===== src/rtl/fp_decode_pipe.sv =====
// Two-stage pipelined IEEE-754 field decoder with valid/ready handshake.
// S1 captures fields and class flags; S2 normalises denormals and drives registered outputs.
module fp_decode_pipe #(
    parameter int EXP_W     = 8,
    parameter int MAN_W     = 23,
    parameter int NORMALIZE = 1,
    localparam int FW       = 1 + EXP_W + MAN_W,
    localparam int XW       = EXP_W + 2
) (
    input  logic             clk,
    input  logic             rst,
    input  logic             in_valid,
    output logic             in_ready,
    input  logic [FW-1:0]    fp_in,
    output logic             out_valid,
    input  logic             out_ready,
    output logic             sign_out,
    output logic [XW-1:0]    exp_out,
    output logic [MAN_W:0]   man_out,
    output logic             is_zero,
    output logic             is_inf,
    output logic             is_nan,
    output logic             is_snan,
    output logic             is_denormal
);

    localparam logic [XW-1:0] BIAS_X     = XW'((2 ** (EXP_W - 1)) - 1);
    localparam logic [XW-1:0] ONE_X      = XW'(1);
    localparam logic [XW-1:0] DEN_EXP_X  = ONE_X - BIAS_X;
    localparam logic [XW-1:0] NEG_BIAS_X = XW'(0) - BIAS_X;

    // Class vector layout: {zero, inf, nan, snan, denormal}
    logic                v1_q, v1_d;
    logic                s1_sign_q, s1_sign_d;
    logic [EXP_W-1:0]    s1_exp_q, s1_exp_d;
    logic [MAN_W-1:0]    s1_man_q, s1_man_d;
    logic [4:0]          s1_cls_q, s1_cls_d;

    logic                v2_q, v2_d;
    logic                s2_sign_q, s2_sign_d;
    logic [XW-1:0]       s2_exp_q, s2_exp_d;
    logic [MAN_W:0]      s2_man_q, s2_man_d;
    logic [4:0]          s2_cls_q, s2_cls_d;

    logic                adv1, adv2;
    logic [EXP_W-1:0]    in_e;
    logic [MAN_W-1:0]    in_m;
    logic                e_zero, e_ones, m_nz;
    logic [EXP_W-1:0]    lz;

    // Leading-zero count of the stored mantissa; only meaningful for nonzero input.
    function automatic logic [EXP_W-1:0] lzc(input logic [MAN_W-1:0] m);
        logic [EXP_W-1:0] n;
        logic             found;
        n     = '0;
        found = 1'b0;
        for (int i = MAN_W - 1; i >= 0; i--) begin
            if (m[i]) begin
                found = 1'b1;
            end else if (!found) begin
                n = n + EXP_W'(1);
            end else begin
                n = n;
            end
        end
        return n;
    endfunction

    assign adv2     = !v2_q || out_ready;
    assign adv1     = !v1_q || adv2;
    assign in_ready = adv1;

    assign in_e   = fp_in[FW-2 -: EXP_W];
    assign in_m   = fp_in[MAN_W-1:0];
    assign e_zero = ~|in_e;
    assign e_ones = &in_e;
    assign m_nz   = |in_m;
    assign lz     = lzc(s1_man_q);

    // S1 next state: capture fields and classify on a transfer, otherwise hold.
    always_comb begin
        v1_d      = v1_q;
        s1_sign_d = s1_sign_q;
        s1_exp_d  = s1_exp_q;
        s1_man_d  = s1_man_q;
        s1_cls_d  = s1_cls_q;
        if (adv1) begin
            v1_d = in_valid;
            if (in_valid) begin
                s1_sign_d = fp_in[FW-1];
                s1_exp_d  = in_e;
                s1_man_d  = in_m;
                s1_cls_d  = {e_zero && !m_nz, e_ones && !m_nz, e_ones && m_nz,
                             e_ones && m_nz && !in_m[MAN_W-1], e_zero && m_nz};
            end else begin
                s1_cls_d = s1_cls_q;
            end
        end else begin
            v1_d = v1_q;
        end
    end

    // S2 next state: unbiased exponent and mantissa with hidden bit, normalising denormals.
    always_comb begin
        v2_d      = v2_q;
        s2_sign_d = s2_sign_q;
        s2_exp_d  = s2_exp_q;
        s2_man_d  = s2_man_q;
        s2_cls_d  = s2_cls_q;
        if (adv2) begin
            v2_d = v1_q;
            if (v1_q) begin
                s2_sign_d = s1_sign_q;
                s2_cls_d  = s1_cls_q;
                if (s1_cls_q[4]) begin
                    s2_exp_d = '0;
                    s2_man_d = '0;
                end else if (s1_cls_q[0]) begin
                    if (NORMALIZE != 0) begin
                        // 1-BIAS-(L+1) == -BIAS-L
                        s2_exp_d = NEG_BIAS_X - {{(XW-EXP_W){1'b0}}, lz};
                        s2_man_d = {1'b0, s1_man_q} << (lz + EXP_W'(1));
                    end else begin
                        s2_exp_d = DEN_EXP_X;
                        s2_man_d = {1'b0, s1_man_q};
                    end
                end else if (s1_cls_q[3]) begin
                    s2_exp_d = {2'b00, s1_exp_q} - BIAS_X;
                    s2_man_d = '0;
                end else if (s1_cls_q[2]) begin
                    s2_exp_d = {2'b00, s1_exp_q} - BIAS_X;
                    s2_man_d = {1'b0, s1_man_q};
                end else begin
                    s2_exp_d = {2'b00, s1_exp_q} - BIAS_X;
                    s2_man_d = {1'b1, s1_man_q};
                end
            end else begin
                s2_cls_d = s2_cls_q;
            end
        end else begin
            v2_d = v2_q;
        end
    end

    // Pipeline registers with synchronous reset that drops all in-flight words.
    always_ff @(posedge clk) begin
        if (rst) begin
            v1_q      <= 1'b0;
            s1_sign_q <= 1'b0;
            s1_exp_q  <= '0;
            s1_man_q  <= '0;
            s1_cls_q  <= 5'b00000;
            v2_q      <= 1'b0;
            s2_sign_q <= 1'b0;
            s2_exp_q  <= '0;
            s2_man_q  <= '0;
            s2_cls_q  <= 5'b00000;
        end else begin
            v1_q      <= v1_d;
            s1_sign_q <= s1_sign_d;
            s1_exp_q  <= s1_exp_d;
            s1_man_q  <= s1_man_d;
            s1_cls_q  <= s1_cls_d;
            v2_q      <= v2_d;
            s2_sign_q <= s2_sign_d;
            s2_exp_q  <= s2_exp_d;
            s2_man_q  <= s2_man_d;
            s2_cls_q  <= s2_cls_d;
        end
    end

    assign out_valid = v2_q;
    assign sign_out  = s2_sign_q;
    assign exp_out   = s2_exp_q;
    assign man_out   = s2_man_q;
    assign {is_zero, is_inf, is_nan, is_snan, is_denormal} = s2_cls_q;

endmodule


===== config.mk =====
export PLATFORM = asap7
export DESIGN_NAME = fp_decode_pipe
export DESIGN_NICKNAME = d
export VERILOG_FILES = /design/src/rtl/fp_decode_pipe.sv
export SDC_FILE = /design/constraint.sdc
export NUM_CORES = 1
export LEC_CHECK = 0
export BUFFER_PORTS_ARGS = -buffer_cell BUFx3_ASAP7_75t_R
export CAP_MARGIN = 40
export CORE_MARGIN = 1.5
export CORE_UTILIZATION = 53
export CORNER = TC
export CTS_CLUSTER_DIAMETER = 10
export CTS_CLUSTER_SIZE = 25
export DETAILED_ROUTE_END_ITERATION = 12
export PLACE_DENSITY_LB_ADDON = 0.12
export SYNTH_ARGS = -nofsm -noshare
export SYNTH_HDL_FRONTEND = slang
export SYNTH_SLANG_ARGS = --single-unit

===== constraint.sdc =====
# times in ps, capacitances in fF
create_clock -name clk -period 410 [get_ports clk]
set_clock_uncertainty 10 [all_clocks]
set_input_delay 20.5 -clock clk [delete_from_list [all_inputs] [get_ports clk]]
set_output_delay 20.5 -clock clk [all_outputs]
set_load 1 [all_outputs]

# After elaboration in Yosys (flattened, before gate mapping)

Cells that the tools add are included.

Add/sub/neg operators: 25
Shift-type cells: 1
Multiplexer cells: 73
Reduce and logical (&&, ||, !) cells: 17

Operators by type and width:

| operator                                                           | number |
|---|---|
| 8-bit two-way mux                                                  | 44 |
| 8-bit by 1-bit adder with 8-bit output, second input constant      | 23 |
| 24-bit two-way mux                                                 | 4 |
| 23-bit by 8-bit << shifter with 24-bit output                      | 1 |
| 1-bit two-way mux                                                  | 23 |
| 23-bit OR reduction                                                | 1 |
| 10-bit two-way mux                                                 | 2 |
| 8-bit by 9-bit subtractor with 10-bit output, first input constant | 1 |
| 8-bit by 7-bit subtractor with 9-bit output, second input constant | 1 |
| 8-bit AND reduction                                                | 1 |
| 8-bit OR reduction                                                 | 1 |
| 1-bit logical AND                                                  | 5 |
| 1-bit zero test                                                    | 5 |
| 2-bit AND reduction                                                | 2 |
| 1-bit logical OR                                                   | 2 |

Bits in registers: 79
Input port bits: 36
Output and inout bits: 42

# Depth between registers and ports, before layout

Gate-level depths: netlist (run 1).

Depth in word-level cells: 71
Gate-level depth with buffers: 14
Gate-level depth less buffers: 11

# Worst setup path after synthesis (run 1)

OpenSTA, ideal clock, no wires.

Path kind: register to register
Start: register s1_man_q[17]
End: register s2_man_q[8], in the netlist man_out[8]
Library setup time: 21.6 ps
Arrival: 441.8 ps
Setup slack: -63.5 ps
Cell stages (with the launch flop): 14
Path buffers: 2
Clock period less this slack: 473.5 ps
Path through: DFFHQNx1 -> AND4x2 -> AND4x1 -> BUFx6f -> OA21x2 -> AOI21x1 -> OR3x2 -> BUFx6f -> AND4x1 -> AO21x2 -> OR2x2 -> OA211x2 -> OR4x1 -> AOI21x1

Word-level cells in the longest chain between the ends: 56

RTL lines:

| what                                              | line | RTL |
|---|---|---|
| start, declared                                   | 36   | `logic [MAN_W-1:0] s1_man_q, s1_man_d;` |
| start signal, assigned                            | 162  | `s1_man_q <= s1_man_d;` |
| 8-bit two-way mux                                 | 58   | `if (m[i]) begin` |
| 8-bit by 1-bit adder with 8-bit output            | 61   | `n = n + EXP_W'(1);` |
| 8-bit two-way mux                                 | 60   | `end else if (!found) begin` |
| 8-bit two-way mux                                 | 58   |  |
| 8-bit by 1-bit adder with 8-bit output            | 61   |  |
| 8-bit two-way mux                                 | 60   |  |
| 8-bit two-way mux                                 | 58   |  |
| 8-bit by 1-bit adder with 8-bit output            | 61   |  |
| [... 40 more ...]                                 | --   |  |
| 8-bit two-way mux                                 | 58   |  |
| 8-bit by 1-bit adder with 8-bit output            | 61   |  |
| 8-bit two-way mux                                 | 60   |  |
| 8-bit two-way mux                                 | 58   |  |
| 8-bit by 1-bit adder with 8-bit output            | 122  | `s2_man_d = {1'b0, s1_man_q} << (lz + EXP_W'(1));` |
| 23-bit by 8-bit << shifter with 24-bit output (*) | 122  |  |
| 24-bit two-way mux (*)                            | 118  | `end else if (s1_cls_q[0]) begin` |
| 24-bit two-way mux (*)                            | 115  | `if (s1_cls_q[4]) begin` |
| end signal, assigned                              | 167  | `s2_man_q <= s2_man_d;` |
| end, declared                                     | 42   | `logic [MAN_W:0] s2_man_q, s2_man_d;` |

Every way passes the cells marked *; elsewhere a longest branch is shown, timed or not.
A chain may end at the register's enable or synchronous reset.

# Worst setup path in the final report (run 1)

Start: register s1_man_q[21]
End: register s2_man_q[19], in the netlist man_out[19]

Word-level cells in the longest chain between the ends: 68

RTL lines:

| what                                              | line |
|---|---|
| 8-bit two-way mux                                 | 58 |
| 8-bit by 1-bit adder with 8-bit output            | 61 |
| 8-bit two-way mux                                 | 60 |
| 8-bit two-way mux                                 | 58 |
| 8-bit by 1-bit adder with 8-bit output            | 61 |
| 8-bit two-way mux                                 | 60 |
| 8-bit two-way mux                                 | 58 |
| 8-bit by 1-bit adder with 8-bit output            | 61 |
| [... 52 more ...]                                 | -- |
| 8-bit two-way mux                                 | 58 |
| 8-bit by 1-bit adder with 8-bit output            | 61 |
| 8-bit two-way mux                                 | 60 |
| 8-bit two-way mux                                 | 58 |
| 8-bit by 1-bit adder with 8-bit output            | 122 |
| 23-bit by 8-bit << shifter with 24-bit output (*) | 122 |
| 24-bit two-way mux (*)                            | 118 |
| 24-bit two-way mux (*)                            | 115 |

Marks and branches as above.

==> results.json, run 1 <==
{
  "drtIter0Drc": 217,
  "postSynthAreaPerCell_um2": 0.1238,
  "wl_m4_um": 255,
  "register_area_um2": 22.74,
  "wl_m3_um": 987,
  "arrival_ps": 502,
  "syn_to_final_growth_pct": 29.48,
  "synth_most_common_cell": "DFFHQNx1",
  "drv_cap": 0,
  "fin_crit_sh_pct": 112.3,
  "synthCells": 626,
  "wl_m2_um": 754,
  "ys_ff_latch": 78,
  "total_power_w": 0.0008170,
  "grt_usage_pct": 10.83,
  "synthesis.nets": 662,
  "synth_area_leader_cell": "DFFHQNx1",
  "num_rows": 44,
  "yosys-top-cells-count": "DFFHQNx1, INVx1, OA211x2",
  "synthTopCellsByArea": "DFFHQNx1, OA211x2, NAND2x1",
  "fillers": 739,
  "finalCriticalPeriod_ps": 460.3,
  "power.leakage_nw": 95.41,
  "chipHeight_um": 15.09,
  "drc": 0,
  "cts_root_buf": "BUFx4",
  "timing.hold.ws_ps": 3.774,
  "grt_pass1_wl_mm": 3.193,
  "finalMaxSlewViolations": 0,
  "end_kind": "flip-flop",
  "clk_latency_ps": 67,
  "cp-start-kind": "flip-flop",
  "peakVddDrop_mv": 3.357,
  "start_util_pct": 54.17,
  "place_hpwl_mm": 1.556,
  "hold_path_class": "input port to flip-flop",
  "slew_headroom_pct": 57.03,
  "diodes": 0,
  "outcome": "finished with violations",
  "finish.utilization_pct": 70.14,
  "wl_per_cell_um": 2.205,
  "dr.pass1.iters": 4,
  "fin_tns_setup_ps": -836.0,
  "synth_flop_cell": "DFFHQNx1",
  "route.vias.total": 7033,
  "die-width_um": 15.09,
  "core_um2": 143.1,
  "layout.nets": 875,
  "required_ps": 452,
  "setup_viol": 22,
  "cts_sinks": 78,
  "clock_path_buffers": 2,
  "setup_ws_ps": -50.31,
  "ys.warnings.count": 1,
  "rsz0062_at_grt": "yes",
  "yosysTopAreaCellShare_pct": 29.35,
  "die_area_um2": 227.7,
  "worst_slew_pin_slew_ps": 137.5,
  "numCtsBuffers": 9,
  "path_class": "flip-flop to flip-flop",
  "cts_tree": "done",
  "design_area_um2": 100.3,
  "hold_violations": 0,
  "cts.clk_slew.worst_paths_ps": 27,
  "gp_congestion": 0.5796,
  "grt_max_degree": 58,
  "yosysSeqAreaShare_pct": 29.35,
  "worstPathMaxFanout": 8,
  "h-tree-depth": 3,
  "detail-route-antenna-nets": 0,
  "grt_pass1_vias": 6425,
  "top_layer_used": "M5",
  "dpl-instance-area_um2": 90.63,
  "vias_per_cell": 7.546,
  "io_pins": 78,
  "final_layout_size_suffix_gt1_share_pct": 55.33,
  "portBuffers": 77,
  "max_freq_mhz": 2172,
  "yosysUniqueCellTypes": 41,
  "p_per_area_mw_per_mm2": 8142,
  "netlist_area_um2": 77.49,
  "overflow": 0,
  "violations": "setup timing",
  "multi_input_area_um2": 48.52,
  "wl_mm": 2.055,
  "synth-async-reset-ratio_pct": 0
}
-- layer usage --
metal,vias to the layer above,global-route usage [%]
M5,0,2.586
M4,76,3.049
M7,-,0
M2,3714,25.07
M3,525,21.63
M6,0,0
M1,2718,-
-- cells in the final DEF (no fill, tap or decap), types with 3 or more instances in the layout --
master    synthesis  routed
OR3x1            20      19
BUFx2            38      80
AO221x1           8       8
DFFHQNx1         78      78
OR2x2            22      21
OA21x2           29      29
OAI22x1          18      18
BUFx4             0       9
AOI221x1          5       5
OA222x2          12      12
INVx1            62      62
AND2x2           26      26
BUFx6f            5      12
AO21x2            6       6
NOR2x1           21      21
AND4x1           23      22
OAI21x1          12      12
XNOR2x2           5       5
NAND2x1          52      51
AND3x1           10       9
AOI211x1          4       4
OR3x2             2       3
BUFx3             9     160
AO21x1           39      39
OA211x2          61      61
AO22x1            4       4
AOI21x1          10      10
AND4x2            2       3
OR4x1             8       8
OA22x2           17      17
-- cells by family (layout without fill, tap and decap cells) --
group                  Yosys count  after routing  share of synthesized area (%)
XOR/XNOR                         7              7                          1.449
AND/OR/NAND/NOR                195            197                          23.44
flip-flops                      78             78                          29.35
buffers and inverters          114            330                          9.031
AO/OA/AOI/OAI                  232            232                          36.73
-- sequential cells by signal, indices dropped and copies added, names as in the netlist --
signal and count:
v1_q 1, out_valid 1, s2_cls_q 5, s1_man_q 23
sign_out 1, s1_exp_q 8, s1_sign_q 1, s1_cls_q 5
exp_out 9, man_out 24
-- report_power, final --
| part | total (W) | switching (W) | internal [W] |
|---|---|---|---|
| Sequential | 0.000248 | 0.0000100 | 0.000238 |
| Clock | 0.000171 | 0.0000920 | 0.0000790 |
| Combinational | 0.000398 | 0.000183 | 0.000215 |
| Total | 0.000817 | 0.000285 | 0.000532 |
-- layout make-up --
type	instances	share of cell area, %
repair buffers	252	21.51
clock buffers	12	1.584
clock inverters	4	0.6248
inverters	62	2.703
well taps	88	2.557
flip-flops and latches	78	22.67
multi-input cells	436	48.36
-- critical path: stages (launching register included) --
cell and delay, ps:
DFFHQNx1 60, AND4x2 38, AND4x1 34, BUFx6f 23, OA21x2 26, AOI21x1 16
OR3x2 51, BUFx6f 26, AND4x1 20, AO221x1 36, OA211x2 38, AO21x1 25
OA22x2 26, AOI221x1 14
-- path summary, 6_finish.rpt --
| check | startpoint | end | slack, ps | cells after the start |
|---|---|---|---|---|
| setup / recovery | s1_man_q[21] | man_out[19] | -50 | 13 |
| hold / removal | rst | v1_q | 4 | 5 |
| setup reg to reg | s1_man_q[21] | man_out[19] | -50 | 13 |
| hold reg to reg | man_out[20] | man_out[20] | 57 | 2 |
-- metrics by stage --
| stage | cells | setup slack, ps |
|---|---|---|
| finish | 932 | -50.31 |
| detailed placement | 825 | -44.14 |
| floorplan | 626 | -62.33 |
| global placement | 825 | -40.63 |
| global route | 932 | -58.92 |
| CTS | 926 | -43.99 |
-- what timing repair did --
item / 4_1_cts / 5_1_grt
endpoints found under the setup margin: 22 / 22
pin swaps: 7 / 14
gates cloned: 1 / 2
setup buffers: 5 / 3
resized for setup: 6 / 3
endpoints found under the hold margin: 55 / 1
hold buffers: 79 / 1
Power figures use the tool's default switching activity.
==> inputs of run 2 (changes only) <==
- MAX_ROUTING_LAYER: unset -> M5
==> run 2 against run 1 <==
  * The run still ends with setup timing unresolved
  * Fmax is 0.59% higher
  * Register-to-register slack improved by 3 ps
  * Clock power barely moved
  * Sequential share of layout area decreased by 0.41 points
  * Worst setup slack improved by 2.7 ps
  * Core utilization rose by 1.3 points
  * Via count up 1.2%
  * Die area unchanged
  * Critical endpoint unchanged
==> results.json, run 2 (same netlist as run 1, synthesis figures left out) <==
{
  "required_ps": 452,
  "design_area_um2": 102.2,
  "slew_headroom_pct": 55.12,
  "grt_max_degree": 58,
  "p_per_area_mw_per_mm2": 8175,
  "cts.clk_slew.worst_paths_ps": 29,
  "final_layout_size_suffix_gt1_share_pct": 56.14,
  "cts_root_buf": "BUFx4",
  "peakVddDrop_mv": 2.811,
  "grt_pass1_wl_mm": 3.205,
  "grt_usage_pct": 14.25,
  "wl_m2_um": 770,
  "layout_commonest_cell": "BUFx3",
  "dr.pass1.iters": 4,
  "diodes": 0,
  "route.vias.total": 7117,
  "dpl-instance-area_um2": 90.63,
  "max_freq_mhz": 2185,
  "hold_path_class": "input port to flip-flop",
  "clock_path_buffers": 2,
  "clk_latency_ps": 67,
  "fillers": 753,
  "finalMaxSlewViolations": 0,
  "syn_to_final_growth_pct": 31.85,
  "dp.cells": 825,
  "layout.nets": 886,
  "io_pins": 78,
  "setup_ws_ps": -47.59,
  "holdPathEnd": "s1_man_q[4]",
  "fin_crit_sh_pct": 111.6,
  "timing.hold.ws_ps": 5.551,
  "violations": "setup timing",
  "r2r_cells": 13,
  "path_class": "flip-flop to flip-flop",
  "setup_viol": 22,
  "cts_sinks": 78,
  "worstPathMaxFanout": 8,
  "timing.rr.end": "man_out[19]",
  "core_um2": 143.1,
  "rsz0062_at_grt": "yes",
  "die-width_um": 15.09,
  "overflow": 0,
  "drtIter0Drc": 116,
  "ff2ff_setup_slack_ps": -48,
  "arrival_ps": 499,
  "power.leakage_nw": 97.73,
  "num_rows": 44,
  "numCtsBuffers": 9,
  "detail-route-antenna-nets": 0,
  "cts_tree": "done",
  "end_kind": "flip-flop",
  "drv_cap": 0,
  "stdcell_count": 943,
  "outcome": "finished with violations",
  "hold_violations": 0,
  "gp_congestion": 0.6502,
  "hold_start": "fp_in[4]",
  "cp-start-kind": "flip-flop",
  "wl_m3_mm": 1.041,
  "layout_common_cells": "BUFx3, BUFx2, DFFHQNx1, INVx1, OA211x2",
  "whs_path_depth": 4,
  "vias_per_cell": 7.547,
  "r2r-start": "s1_man_q[17]",
  "wl_mm": 2.142,
  "drc": 0,
  "largest_reg_flops": 24,
  "wl_m4_um": 261,
  "die_area_um2": 227.7,
  "chipHeight_um": 15.09,
  "worst_slew_pin_slew_ps": 143.6,
  "h-tree-depth": 3,
  "place_hpwl_mm": 1.556,
  "wl_per_cell_um": 2.271,
  "portBuffers": 77,
  "start_util_pct": 54.17,
  "finish.utilization_pct": 71.42,
  "finalCriticalPeriod_ps": 457.6,
  "grt_pass1_vias": 6335
}
[run 2: worst max-delay path by stage]
stage,from,endpoint,slack (ps)
2_1_floorplan,s1_man_q[17],man_out[8],-62
3_3_place_gp,s1_man_q[8],man_out[20],-41
3_5_place_dp,s1_man_q[16],man_out[20],-43
4_1_cts,s1_man_q[17],man_out[20],-43
5_1_grt,s1_man_q[13],man_out[21],-58
6_report,s1_man_q[17],man_out[19],-48
[run 2: through the flow]
stage / TNS [ps] / power, W / worst slack (ps)
finish: -724.9 / 0.0008353 / -47.59
global route: -948.6 / 0.0008568 / -57.55
CTS: -695.0 / 0.0008074 / -43.35
detailed placement: -715.0 / 0.0006243 / -42.63
global placement: -646.2 / 0.0006215 / -40.75
floorplan: -1050 / 0.0005396 / -62.33
[run 2: worst max-delay path, cell delays in order (launching register included)]
cell and delay (ps):
DFFHQNx1 58, AND4x2 39, AND4x1 32, BUFx6f 23, OA21x2 27, AOI21x1 16, OR3x2 47, BUFx6f 25
AND4x1 19, AO221x1 37, OA211x2 38, AO21x1 26, OA22x2 27, AOI221x1 15
[run 2: final cells by class]
cell class / count / area, µm² / area share, %
Inverter: 62 / 2.712 / 2.654
Clock buffer: 12 / 1.589 / 1.555
Multi-Input combinational cell: 439 / 49.54 / 48.49
Tap cell: 88 / 2.566 / 2.511
Timing Repair Buffer: 260 / 22.39 / 21.92
Sequential cell: 78 / 22.74 / 22.26
Clock inverter: 4 / 0.6269 / 0.6136
[run 2: report_power, final]
part	switching, W	total [W]	leakage, nW	internal [W]
clock	0.0000928	0.000172	2.57	0.0000790
combinational	0.000192	0.000415	77.7	0.000223
sequential	0.0000100	0.000248	17.5	0.000238
total	0.000295	0.000835	97.7	0.000540
[run 2: what timing repair did]
action	in CTS	in global routing
gates resized for setup	8	10
gates cloned	0	6
setup endpoints to repair	22	22
hold buffers	79	1
pin swaps	8	21
setup buffers	5	11
hold endpoints to repair	55	1
[run 2: metal layers]
layer  track usage (%)  vias up  part of all wire (%)
M1                   -     2741                     -
M2               24.43     3804                    36
M3               21.79      497                    49
M4               3.967       75                    12
M5               2.999        0                   3.2
M6                   -        0                     0
M7                   -        -                     0
